--- src/rtl/spi_pkg.sv ---
// Shared definitions for the SPI-addressable RAM subsystem: command
// encodings, default geometry and the frame width used by the SPI slave.
package spi_pkg;

  localparam int unsigned DEF_MEM_DEPTH = 256;
  localparam int unsigned DEF_ADDR_SIZE = 8;
  localparam int unsigned FRAME_W       = DEF_ADDR_SIZE + 2;

  localparam logic [1:0] CMD_WR_ADDR = 2'b00;
  localparam logic [1:0] CMD_WR_DATA = 2'b01;
  localparam logic [1:0] CMD_RD_ADDR = 2'b10;
  localparam logic [1:0] CMD_RD_DATA = 2'b11;

endpackage

--- src/rtl/spi_ram_array.sv ---
// Byte storage with one write port and one registered read port.
// Addresses at or beyond MEM_DEPTH are masked: writes are dropped and
// reads return zero.
//   clk, rst_n           clock / async active-low reset (read register only)
//   we, waddr, wdata     write port
//   re, raddr, rdata     synchronous read port; rdata holds until next re
module spi_ram_array #(
  parameter int unsigned MEM_DEPTH = 256,
  parameter int unsigned ADDR_SIZE = 8
) (
  input  logic                 clk,
  input  logic                 rst_n,
  input  logic                 we,
  input  logic [ADDR_SIZE-1:0] waddr,
  input  logic [ADDR_SIZE-1:0] wdata,
  input  logic                 re,
  input  logic [ADDR_SIZE-1:0] raddr,
  output logic [ADDR_SIZE-1:0] rdata
);

  localparam logic [ADDR_SIZE:0] DEPTH = (ADDR_SIZE+1)'(MEM_DEPTH);

  logic [ADDR_SIZE-1:0] mem [0:MEM_DEPTH-1];
  logic                 waddr_ok_c;
  logic                 raddr_ok_c;

  // Range qualification, one bit wider so MEM_DEPTH = 2^ADDR_SIZE fits
  always_comb begin
    waddr_ok_c = {1'b0, waddr} < DEPTH;
    raddr_ok_c = {1'b0, raddr} < DEPTH;
  end

  // Storage is deliberately not reset
  always_ff @(posedge clk) begin
    if (we && waddr_ok_c) begin
      mem[waddr] <= wdata;
    end
  end

  // Read register; out-of-range reads yield zero
  always_ff @(posedge clk or negedge rst_n) begin
    if (!rst_n) begin
      rdata <= '0;
    end else if (re) begin
      rdata <= raddr_ok_c ? mem[raddr] : '0;
    end
  end

endmodule

--- src/rtl/spi_ram.sv ---
// Command-decoding byte RAM fed by the SPI slave. Each rx_valid strobe
// carries one frame {cmd[1:0], payload}; commands load the write/read
// address, write a byte, or read a byte back for transmission.
//   clk, rst_n   clock / async active-low reset
//   din          frame from the SPI slave
//   rx_valid     single-cycle frame strobe
//   dout         read data to the SPI slave
//   tx_valid     dout holds valid read data
module spi_ram
  import spi_pkg::*;
#(
  parameter int unsigned MEM_DEPTH = DEF_MEM_DEPTH,
  parameter int unsigned ADDR_SIZE = DEF_ADDR_SIZE
) (
  input  logic                 clk,
  input  logic                 rst_n,
  input  logic [ADDR_SIZE+1:0] din,
  input  logic                 rx_valid,
  output logic [ADDR_SIZE-1:0] dout,
  output logic                 tx_valid
);

  logic [1:0]           cmd_c;
  logic [ADDR_SIZE-1:0] payload_c;
  logic                 we_c;
  logic                 re_c;
  logic [ADDR_SIZE-1:0] wr_addr;
  logic [ADDR_SIZE-1:0] rd_addr;

  // Address advance modulo MEM_DEPTH
  function automatic logic [ADDR_SIZE-1:0] inc_wrap(input logic [ADDR_SIZE-1:0] a);
    return (a == ADDR_SIZE'(MEM_DEPTH - 1)) ? '0 : a + ADDR_SIZE'(1);
  endfunction

  // Frame decode
  always_comb begin
    cmd_c     = din[ADDR_SIZE+1:ADDR_SIZE];
    payload_c = din[ADDR_SIZE-1:0];
    we_c      = rx_valid && (cmd_c == CMD_WR_DATA);
    re_c      = rx_valid && (cmd_c == CMD_RD_DATA);
  end

  // Address registers and tx_valid; tx_valid follows the latest command
  always_ff @(posedge clk or negedge rst_n) begin
    if (!rst_n) begin
      wr_addr  <= '0;
      rd_addr  <= '0;
      tx_valid <= 1'b0;
    end else if (rx_valid) begin
      tx_valid <= (cmd_c == CMD_RD_DATA);
      case (cmd_c)
        CMD_WR_ADDR: wr_addr <= payload_c;
        CMD_WR_DATA: wr_addr <= inc_wrap(wr_addr);
        CMD_RD_ADDR: rd_addr <= payload_c;
        default:     rd_addr <= inc_wrap(rd_addr);
      endcase
    end
  end

  spi_ram_array #(
    .MEM_DEPTH(MEM_DEPTH),
    .ADDR_SIZE(ADDR_SIZE)
  ) u_array (
    .clk   (clk),
    .rst_n (rst_n),
    .we    (we_c),
    .waddr (wr_addr),
    .wdata (payload_c),
    .re    (re_c),
    .raddr (rd_addr),
    .rdata (dout)
  );

endmodule

--- config.mk ---
export PLATFORM = ihp-sg13g2
export DESIGN_NAME = spi_ram
export DESIGN_NICKNAME = d
export VERILOG_FILES = /design/src/rtl/spi_pkg.sv /design/src/rtl/spi_ram_array.sv /design/src/rtl/spi_ram.sv
export SDC_FILE = /design/constraint.sdc
export NUM_CORES = 2
export LEC_CHECK = 0
export ABC_CLOCK_PERIOD_IN_PS = 1500
export BUFFER_PORTS_ARGS = -buffer_cell sg13g2_buf_2
export CAP_MARGIN = 20
export CORE_UTILIZATION = 56
export CTS_CLUSTER_DIAMETER = 80
export DETAILED_ROUTE_END_ITERATION = 8
export MAX_ROUTING_LAYER = Metal4
export PLACE_DENSITY = 0.86
export SLEW_MARGIN = 20
export SYNTH_ARGS = -nofsm -noshare
export SYNTH_HDL_FRONTEND = slang
export SYNTH_SLANG_ARGS = --single-unit
--- constraint.sdc ---
create_clock -name clk -period 1.5 [get_ports clk]
set_clock_uncertainty 0.1 [all_clocks]
set_input_delay 0 -clock clk [delete_from_list [all_inputs] [get_ports clk]]
set_output_delay 0 -clock clk [all_outputs]
set_load 0.1 [all_outputs]
--- ihp-sg13g2_excerpts/config.mk ---
# Some lines of ihp-sg13g2/config.mk
# A value set with ?= is a default, which the design's own settings replace.
export DONT_USE_CELLS += \
sg13g2_lgcp_1 \
sg13g2_sighold \
sg13g2_slgcp_1 \
sg13g2_dfrbp_2
export IO_PLACER_V ?= Metal2
export IO_PLACER_H ?= Metal3
export CORE_MARGIN ?= 17.5
export PLACE_DENSITY ?= 0.65
export MIN_ROUTING_LAYER    ?= Metal2
export MAX_ROUTING_LAYER    ?= Metal5
--- ihp-sg13g2_excerpts/tech.lef ---
# Some lines of ihp-sg13g2/lef/sg13g2_tech.lef
LAYER Metal1
  TYPE ROUTING ;
  DIRECTION HORIZONTAL ;
  PITCH 0.42 ;
  WIDTH 0.16 ;
END Metal1
LAYER Metal2
  TYPE ROUTING ;
  DIRECTION VERTICAL ;
  PITCH 0.48 ;
  WIDTH 0.20 ;
END Metal2
LAYER Metal3
  TYPE ROUTING ;
  DIRECTION HORIZONTAL ;
  PITCH 0.42 ;
  WIDTH 0.20 ;
END Metal3
LAYER Metal4
  TYPE ROUTING ;
  DIRECTION VERTICAL ;
  PITCH 0.48 ;
  WIDTH 0.20 ;
END Metal4
LAYER Metal5
  TYPE ROUTING ;
  DIRECTION HORIZONTAL ;
  PITCH 0.42 ;
  WIDTH 0.20 ;
END Metal5
# Some lines of ihp-sg13g2/lef/sg13g2_stdcell.lef
SITE CoreSite
  CLASS CORE ;
  SIZE 0.48 BY 3.78 ;
END CoreSite
--- ihp-sg13g2_excerpts/setRC.tcl ---
# Some lines of ihp-sg13g2/setRC.tcl
# Resistance in kohm and capacitance in pF, per um of wire. Final timing uses extracted values instead.
set_layer_rc -layer Metal2 -resistance 2.53519E-03 -capacitance 1.69121E-04
set_layer_rc -layer Metal3 -resistance 1.54329E-03 -capacitance 1.82832E-04
set_layer_rc -layer Metal4 -resistance 6.31424E-04 -capacitance 1.66454E-04
set_layer_rc -layer Metal5 -resistance 6.84051E-04 -capacitance 8.57431E-05
set_wire_rc -signal -resistance 2.07259E-03 -capacitance 1.73072E-04
set_wire_rc -clock -resistance 2.48603E-03 -capacitance 1.44812E-04
--- ihp-sg13g2_excerpts/cells.lib ---
/* An excerpt, not the whole library; the values are those that the flow read. It holds, for a
   selection of cell families, the type with the most total area after synthesis. Some cells of the
   worst setup path after layout are included. Delay tables are given for some arcs of that path. Of
   an arc's conditions, only those that set its delay on the path are kept. The other tables are
   samples, cut to their first index points. Other cells, attributes and tables are omitted. */
/* ihp-sg13g2/lib/sg13g2_stdcell_typ_1p20V_25C.lib */
library (sg13g2_stdcell_typ_1p20V_25C) {
  delay_model : table_lookup;
  capacitive_load_unit (1,pf);
  leakage_power_unit : "1pW";
  time_unit : "1ns";
  voltage_unit : "1V";
  input_threshold_pct_fall : 50;
  input_threshold_pct_rise : 50;
  nom_temperature : 25;
  nom_voltage : 1.2;
  output_threshold_pct_fall : 50;
  output_threshold_pct_rise : 50;
  slew_lower_threshold_pct_fall : 20;
  slew_lower_threshold_pct_rise : 20;
  slew_upper_threshold_pct_fall : 80;
  slew_upper_threshold_pct_rise : 80;
  operating_conditions (sg13g2_stdcell_typ_1p20V_25C) {
    process : 1;
    temperature : 25;
    voltage : 1.2;
  }
  lu_table_template (TIMING_DELAY_7x7ds1) {
    variable_1 : input_net_transition;
    variable_2 : total_output_net_capacitance;
  }
  power_lut_template (passive_POWER_7x1ds1) {
    variable_1 : input_transition_time;
  }
  cell (sg13g2_a22oi_1) {
    area : 10.8486;
    pin (Y) {
      direction : "output";
      function : "!((A1*A2)+(B1*B2))";
      timing () {
        related_pin : "B1";
        timing_sense : negative_unate;
        timing_type : combinational;
        when : "(A1 * !A2)";
        cell_fall (TIMING_DELAY_7x7ds1) {
          index_1 ("0.0186, 0.0966, 0.174, 0.3294, 0.6408, 1.263, 2.5074");
          index_2 ("0.001, 0.0234, 0.039, 0.0648, 0.108, 0.18, 0.3");
          values ( \
            "0.0392895, 0.132523, 0.196442, 0.30198, 0.478713, 0.772767, 1.26256", \
            "0.0650739, 0.169775, 0.234439, 0.340291, 0.517098, 0.811561, 1.30114", \
            "0.0807496, 0.201356, 0.269038, 0.376183, 0.553323, 0.847641, 1.33809", \
            "0.101953, 0.253105, 0.329126, 0.443632, 0.624518, 0.919581, 1.40981", \
            "0.129183, 0.333669, 0.427206, 0.559187, 0.756708, 1.06264, 1.55541", \
            "0.164868, 0.452975, 0.575339, 0.742205, 0.976654, 1.3183, 1.8381", \
            "0.213162, 0.613124, 0.787726, 1.0131, 1.31454, 1.73101, 2.32556" \
          );
        }
      }
    }
    pin (A1) {
      direction : "input";
      capacitance : 0.00310361;
    }
    pin (A2) {
      direction : "input";
      capacitance : 0.00309569;
    }
    pin (B1) {
      direction : "input";
      capacitance : 0.00303787;
    }
    pin (B2) {
      direction : "input";
      capacitance : 0.00301539;
    }
  }
  cell (sg13g2_buf_16) {
    area : 45.36;
    pin (X) {
      direction : "output";
      function : "A";
      timing () {
        related_pin : "A";
        timing_sense : positive_unate;
        timing_type : combinational;
        cell_rise (TIMING_DELAY_7x7ds1) {
          index_1 ("0.0186, 0.0966, 0.174, 0.3294, 0.6408, 1.263, 2.5074");
          index_2 ("0.001, 0.3744, 0.624, 1.0368, 1.728, 2.88, 4.8");
          values ( \
            "0.0559696, 0.129942, 0.174003, 0.246122, 0.366899, 0.567565, 0.901839", \
            "0.09361, 0.168776, 0.212744, 0.284899, 0.405533, 0.606663, 0.940961", \
            "0.118026, 0.195208, 0.238981, 0.311206, 0.431669, 0.632459, 0.966917", \
            "0.153532, 0.234971, 0.278392, 0.350112, 0.470125, 0.670778, 1.00496", \
            "0.20233, 0.294003, 0.336776, 0.408536, 0.527923, 0.72739, 1.06152", \
            "0.267844, 0.375442, 0.419163, 0.490642, 0.60992, 0.808407, 1.14129", \
            "0.357741, 0.487835, 0.534002, 0.609052, 0.728364, 0.926306, 1.25873" \
          );
        }
      }
    }
    pin (A) {
      direction : "input";
      capacitance : 0.0170499;
    }
  }
  cell (sg13g2_buf_8) {
    area : 23.5872;
    cell_leakage_power : 692.69;
    pin (X) {
      direction : "output";
      function : "A";
    }
    pin (A) {
      direction : "input";
      capacitance : 0.00856578;
    }
  }
  cell (sg13g2_dfrbpq_1) {
    area : 48.9888;
    cell_leakage_power : 510.516;
    pin (Q) {
      direction : "output";
      function : "IQ";
    }
    pin (CLK) {
      direction : "input";
      capacitance : 0.00276968;
      internal_power () {
        rise_power (passive_POWER_7x1ds1) {
          index_1 ("0.0186, 0.0966, 0.174");
          values ( \
            "0.0110468, 0.0106605, 0.0106869" \
          );
        }
      }
    }
    pin (D) {
      direction : "input";
      capacitance : 0.00141962;
    }
    pin (RESET_B) {
      direction : "input";
      capacitance : 0.00508666;
    }
    ff (IQ,IQN) {
      clear : "RESET_B'";
      clocked_on : "CLK";
      next_state : "D";
    }
  }
  cell (sg13g2_mux2_1) {
    area : 18.144;
    cell_leakage_power : 246.339;
    pin (X) {
      direction : "output";
      function : "(!S*A0)+(S*A1)";
    }
    pin (A0) {
      direction : "input";
      capacitance : 0.00278055;
    }
    pin (A1) {
      direction : "input";
      capacitance : 0.00288461;
    }
    pin (S) {
      direction : "input";
      capacitance : 0.00505031;
    }
  }
  cell (sg13g2_nand4_1) {
    area : 10.8864;
    pin (Y) {
      direction : "output";
      function : "!(A*B*C*D)";
      timing () {
        related_pin : "C";
        timing_sense : negative_unate;
        timing_type : combinational;
        cell_fall (TIMING_DELAY_7x7ds1) {
          index_1 ("0.0186, 0.0966, 0.174, 0.3294, 0.6408, 1.263, 2.5074");
          index_2 ("0.001, 0.0234, 0.039, 0.0648, 0.108, 0.18, 0.3");
          values ( \
            "0.0791897, 0.257114, 0.379621, 0.581898, 0.920276, 1.48483, 2.42468", \
            "0.10484, 0.287102, 0.410026, 0.612881, 0.951772, 1.51633, 2.45636", \
            "0.122763, 0.31317, 0.436788, 0.639716, 0.978718, 1.5433, 2.48382", \
            "0.149237, 0.359991, 0.487556, 0.692292, 1.03187, 1.59691, 2.53813", \
            "0.184844, 0.43981, 0.57861, 0.793643, 1.13878, 1.70466, 2.64554", \
            "0.231357, 0.56474, 0.728882, 0.968928, 1.3381, 1.91894, 2.86522", \
            "0.305536, 0.750595, 0.96008, 1.24848, 1.67121, 2.30329, 3.28792" \
          );
        }
      }
    }
    pin (A) {
      direction : "input";
      capacitance : 0.00287103;
    }
    pin (B) {
      direction : "input";
      capacitance : 0.00301034;
    }
    pin (C) {
      direction : "input";
      capacitance : 0.00302907;
    }
    pin (D) {
      direction : "input";
      capacitance : 0.00299934;
    }
  }
  cell (sg13g2_o21ai_1) {
    area : 9.072;
    cell_leakage_power : 126.64;
    pin (Y) {
      direction : "output";
      function : "!((A1+A2)*B1)";
    }
    pin (A1) {
      direction : "input";
      capacitance : 0.00337155;
    }
    pin (A2) {
      direction : "input";
      capacitance : 0.0033406;
    }
    pin (B1) {
      direction : "input";
      capacitance : 0.00320963;
    }
  }
}
Yosys cells after proc, flatten, opt, wreduce, memory -nomap -nowiden
Memory sizes are Yosys's and may differ from the RTL's. A register that Yosys moved wholly into a read port is not among the register bits.
Index checks and enable logic that the tools add are counted.
{ "op_classes": {"n_addsub": 2, "n_eq_ne": 5, "muxes": 6, "bitwise_logic": 1, "reduce_logical": 8} }
{ "op_table": {"columns": ["op", "count"], "rows": [
  ["8-bit one-hot mux with 2 select lines", 2],
  ["8-bit by 1-bit adder with 8-bit output (second input constant)", 2],
  ["8-bit equality test (second input constant)", 2],
  ["8-bit 2-to-1 mux", 2],
  ["2-bit equality test (second input constant)", 2],
  ["2-bit AND reduction", 2],
  ["2-bit by 1-bit equality test with 1-bit output (second input constant)", 1],
  ["1-bit logical AND", 2],
  ["2-bit logical NOT", 1],
  ["1-bit 2-to-1 mux", 2],
  ["2-bit nonzero test", 1],
  ["2-bit OR reduction", 1],
  ["1-bit logical NOT", 1],
  ["1-bit NOT", 1]
]} }
{ "totals": {"regBits": 17, "ram_bits": 2048, "inputBits": 13, "out_inout_bits": 9, "elab_cells": 26, "n_memories": 1} }
{ "memory_table": {"columns": ["memory", "depth", "word_bits", "rd", "rd_ports_with_merged_regs", "write_ports", "line_no", "text"], "rows": [
  ["u_array.mem", 256, 8, 1, 1, 1, "spi_ram_array.sv:23", "logic [ADDR_SIZE-1:0] mem [0:MEM_DEPTH-1];"]
]} }

Longest topological paths before layout
{ "depth": {"depth_word": 4, "mapped_depth": 13, "ltp_nobuf": 8} }

Hierarchy
From an unflattened synthesis, not the netlist that was laid out.
{ "unflattened": {"hier_cells": 6693, "area_unflattened_um2": 181310.7} }
{ "by_module_without_submodules": {"columns": ["module", "n_inst", "cells_each", "area_per_inst_um2", "seq_area_each_um2"], "rows": [
  ["spi_ram_array", 1, 6555, 179334.9, 100721.0],
  ["spi_ram", 1, 138, 1975.8, 832.8]
]} }

Worst setup path after synthesis
OpenSTA, ideal clock, no wires.
{ "synth_timing": {"path_kind": "reg2reg", "start": "register rd_addr[0]", "end": "register u_array.rdata[5] (read register of u_array.mem)", "setup_time_ps": 136, "t_arrival_ps": 1350, "t_required_ps": 1264, "slack_ps": -85, "stages_incl_launch_ff": 10, "synth_period_minus_slack_ps": 1585, "cell_sequence": "dfrbpq_1 buf_16 buf_16 buf_8 buf_4 mux4_1 mux4_1 mux2_1 a221oi_1 a221oi_1"} }
{ "synth_lines": {"columns": ["item", "line_no", "text"], "rows": [
  ["start, declared", "spi_ram.sv:28", "logic [ADDR_SIZE-1:0] rd_addr;"],
  ["start signal, assigned", "spi_ram.sv:54", "CMD_RD_ADDR: rd_addr <= payload_c;"],
  ["start signal, assigned", "spi_ram.sv:55", "default: rd_addr <= inc_wrap(rd_addr);"],
  ["end, declared", "spi_ram_array.sv:18", "output logic [ADDR_SIZE-1:0] rdata"]
]} }

The excerpt's cells in the synthesized netlist
{ "synth_cells_by_type": {"columns": ["cell", "count", "total_area_um2"], "rows": [
  ["dfrbpq_1", 2073, 101553.8],
  ["mux2_1", 2105, 38193.1],
  ["buf_8", 169, 3986.2],
  ["o21ai_1", 268, 2431.3],
  ["a22oi_1", 55, 596.7],
  ["buf_16", 8, 362.9],
  ["nand4_1", 32, 348.4],
  ["other types (29)", 2237, 34266.8],
  ["all cells", 6947, 181739.1]
]} }

Cell delays on the worst setup path of the routed design
With extracted wires. A load is pins plus wire; the timer also models wire resistance, so a delay can differ from the table's value at that load.
{ "layout_path_start": {"path_kind": "reg2reg", "launch_clock_arrival_ns": 0.4521} }
{ "layout_arcs": {"columns": ["cell", "arc", "edge_in_out", "input_wire_delay_ns", "input_slew_ns", "load_cap_pF", "cell_delay_ns", "out_arrival_ns"], "rows": [
  ["dfrbpq_2", "CLK to Q", "rise to rise", 0.0000, 0.0273, 0.0789, 0.2871, 0.7392],
  ["buf_16", "A to X", "rise to rise", 0.0010, 0.1658, 0.1585, 0.1422, 0.8824],
  ["buf_16", "A to X", "rise to rise", 0.0121, 0.0617, 0.0465, 0.0856, 0.9801],
  ["buf_8", "A to X", "rise to rise", 0.0003, 0.0268, 0.0520, 0.0797, 1.0601],
  ["buf_8", "A to X", "rise to rise", 0.0004, 0.0380, 0.0255, 0.0747, 1.1352],
  ["mux4_1", "S0 to X", "rise to fall", 0.0006, 0.0264, 0.0133, 0.2432, 1.3789],
  ["or2_1", "A to X", "fall to fall", 0.0003, 0.0697, 0.0212, 0.1703, 1.5495],
  ["a22oi_1", "B1 to Y", "fall to rise", 0.0007, 0.0824, 0.0067, 0.1169, 1.6671],
  ["or3_2", "B to X", "rise to rise", 0.0001, 0.1074, 0.0466, 0.1906, 1.8578],
  ["nand4_1", "C to Y", "rise to fall", 0.0025, 0.1035, 0.0184, 0.2481, 2.1083],
  ["a221oi_1", "A2 to Y", "fall to rise", 0.0004, 0.2299, 0.0222, 0.3770, 2.4857],
  ["a22oi_1", "B1 to Y", "rise to fall", 0.0007, 0.3367, 0.0060, 0.1369, 2.6234]
]} }
{ "layout_capture": {"t_arrival_ns": 2.6234, "t_required_ns": 1.7091, "slack_ns": -0.9143} }

==> results.yml <==
cells_and_area:
  multiInputGateArea_sq_um: 69500
  final_layout_size_suffix_gt1_share_pct: 15.6
  nets: 10500
  regArea_sq_um: 102000
  antenna_cells: 0
  final_core_util_pct: 71.3
  area_growth_pct: 26.5
  n_fill_cell: 11000
timing:
  drv_fanout: 1
  clock.fmax_ghz: 0.414
  hold_viol_final: 0
  drv_slew: 0
  fin_ws_ns: -0.914
  period_needed_ns: 2.41
  setup_viol: 1714
  rsz0062_at_grt: "true"
  finalCritPeriodShare_pct: 161
  holdWs_ns: 0.197
  tightestPinTransition_ns: 0.426
  slew_headroom_pct: 83.0
clock_network:
  ctsRootBufferMaster: "buf_16"
  clk_latency_ns: 0.47
  cts_num_sinks: 2073
  numCtsBuffers: 343
  cts-htree-levels: 6
  clk_pin_slew_worst_paths_ns: 0.03
  tritoncts: "built"
  clock_path_buffers: 4
drt:
  drt_first_pass_iters: 6
  drt-wirelength-per-cell_um: 47.5
  via_per_inst: 7.36
  routed_wl_um: 502000
  drc_errors: 0
  drt_iter0_drc: 8819
  ant_nets: 0
  vias: 77700
critical_path:
  setup.worst_path.start_class: "register"
  path_class: "register to register"
  crit_path_cell_trace: "buf_16 -> buf_16 -> buf_8 -> buf_8 -> mux4_1 -> or2_1 -> a22oi_1 -> or3_2 -> nand4_1 -> a221oi_1 -> a22oi_1"
  crit_arrival_ns: 2.62
  critPathSlowestCell: "a221oi_1"
  worst-path-buf-inv: 4
  cp-end-kind: "register"
  cp_max_fo: 6
  crit_family: "compound AO/OA/AOI/OAI gates"
  critPathRequiredTime_ns: 1.71
  slowest_delay_ns: 0.38
grt:
  grt_start_max_net_pins: 17
  grt.total_usage_pct: 21.3
  grt_overflow: 0
  antenna_found_initial: 1
  grt_pass1_vias: 73200
  grt_first_pass_wirelength_um: 650000
yosys:
  synth_top_flop_cell: "dfrbpq_1"
  yosysSeqAreaShare_pct: 55.9
  ys_warn_count: 1
  synth.distinct_cells: 36
  synth_cells: 6947
  avgSynthCellArea_sq_um: 26.2
  postSynthRegisterBits: 2073
  syn_area_sq_um: 182000
die:
  io_pins: 22
  nWellTaps: 0
  num_rows: 150
  die_h_um: 605
  core_sq_um: 323000
  die_w_um: 605
  initial_core_util_pct: 56.3
  dieArea_sq_um: 366000
placed_design:
  numPortBuffers: 21
  dp_hpwl_um: 304000
  pre_cts_ws_ns: -1.16
  finalWeightedCongestion: 0.662
flow_run:
  cap_viol_max_count: 0
power:
  vdd_drop_max_uv: 20300
  leakage_nw: 8150
  p_per_area_nw_per_um2: 701
status:
  violations: "max-fanout violations, negative setup slack"
  status: "complete, but fails checks"
worst_hold_path:
  min_path_type: "primary input to asynchronous set/reset pin"
metal layers:
| layer | wire length, um | vias to the layer above | GRT usage (%) |
|---|---|---|---|
| Metal1 | - | 32500 | - |
| Metal2 | 243000 | 38700 | 39.0 |
| Metal3 | 195000 | 6515 | 22.8 |
| Metal4 | 63200 | 0 | 1.93 |
| Metal5 | 0 | - | - |
placed cells by master, fill, tap and decap left out, drive strengths merged, types with 55 or more instances in the layout:
master	Yosys	layout
dfrbpq	2073	2073
o21ai	268	268
nand2b	228	228
nand2	277	277
mux4	456	456
a22oi	55	55
nor2	118	118
nand3	125	125
mux2	2105	2105
buf	861	2407
a221oi	84	84
tiehi	1	2048
timing repair:
item                                   4_1_cts  5_1_grt
hold buffers                                13        0
endpoints found under the hold margin      371        0
gates resized for setup                    240      373
setup endpoints to repair                 1108     1568
setup buffers                               60      125
pin swaps                                   89      140
state kept, by name, indices dropped and copies added, names as in the netlist:
signal and flops:
rd_addr 8, tx_valid 1, u_array.mem 2048, u_array.rdata 8
wr_addr 8
worst register-to-register path: cells and delay by family (launching register included):
kind	cells	stage delay [ns]
buf+inv	4	0.40
compound gates	3	0.64
flops	1	0.29
mux	1	0.24
simple gates	3	0.61
report_power, final:
part           total (mW)  switching (mW)  internal [mW]
logic                27.4            13.0           14.4
clock network        53.8            18.6           35.2
registers            79.9            1.34           78.6
total                 161            32.9            128
Yosys cell counts (24+ instances only):
| cell | instances | share of area (%) |
|---|---|---|
| o21ai_1 | 268 | 1.3 |
| mux4_1 | 456 | 9.6 |
| buf_2 | 168 | 0.84 |
| a221oi_1 | 84 | 0.67 |
| mux2_1 | 2105 | 21 |
| nand2_2 | 31 | 0.19 |
| a21oi_1 | 46 | 0.23 |
| dfrbpq_1 | 2073 | 56 |
| nor2_1 | 117 | 0.47 |
| buf_4 | 236 | 1.9 |
| nand3_1 | 125 | 0.62 |
| a21o_1 | 24 | 0.17 |
| buf_8 | 169 | 2.2 |
| nand2_1 | 246 | 0.98 |
| nand4_1 | 32 | 0.19 |
| nand2b_1 | 228 | 1.1 |
| and2_1 | 28 | 0.14 |
| nor3_1 | 51 | 0.25 |
| a22oi_1 | 55 | 0.33 |
| nor2b_1 | 43 | 0.21 |
| buf_1 | 280 | 1.1 |
metrics by stage:
step	instances	power [mW]	area (sq um)	setup TNS, ns
final	10600	161	230000	-104.94
after global routing	10600	163	230000	-97.47
after CTS	10500	157	226000	-5.53
after detailed placement	10000	103	208000	-58.94
after global placement	10000	103	208000	-32.06
after floorplan	8994	95.7	197000	-0.0111
final timing paths:
check,startpoint,end,slack (ns),cells past startpoint
worst max-delay path,rd_addr[0],u_array.rdata[6],-0.91,11
worst min-delay path,rst_n,rd_addr[1],0.20,2
worst max register to register,rd_addr[0],u_array.rdata[6],-0.91,11
worst min register to register,u_array.mem[102][4],u_array.mem[102][4],0.21,1
max in group asynchronous,rst_n,wr_addr[4],0.72,3
min in group clk,din[8],wr_addr[6],0.21,3
cells by family after synthesis:
kind of cell / count (synthesis) / synth area share (%)
buffers and inverters: 884 / 6.31
other: 1 / 0.00399
AND/OR/NAND/NOR: 951 / 4.50
multiplexers: 2561 / 30.6
flip-flops: 2073 / 55.9
AO/OA/AOI/OAI: 477 / 2.73
area by class of cell:
cell class              instances  share of cell area, %
flip-flops and latches       2073                   44.2
multi-input cells            3989                   30.2
tie cells                    2048                   6.46
clock inverters                 5                 0.0174
inverters                      23                 0.0600
repair buffers               2057                   11.9
clock buffers                 363                   7.16
Power figures use the tool's default switching activity.
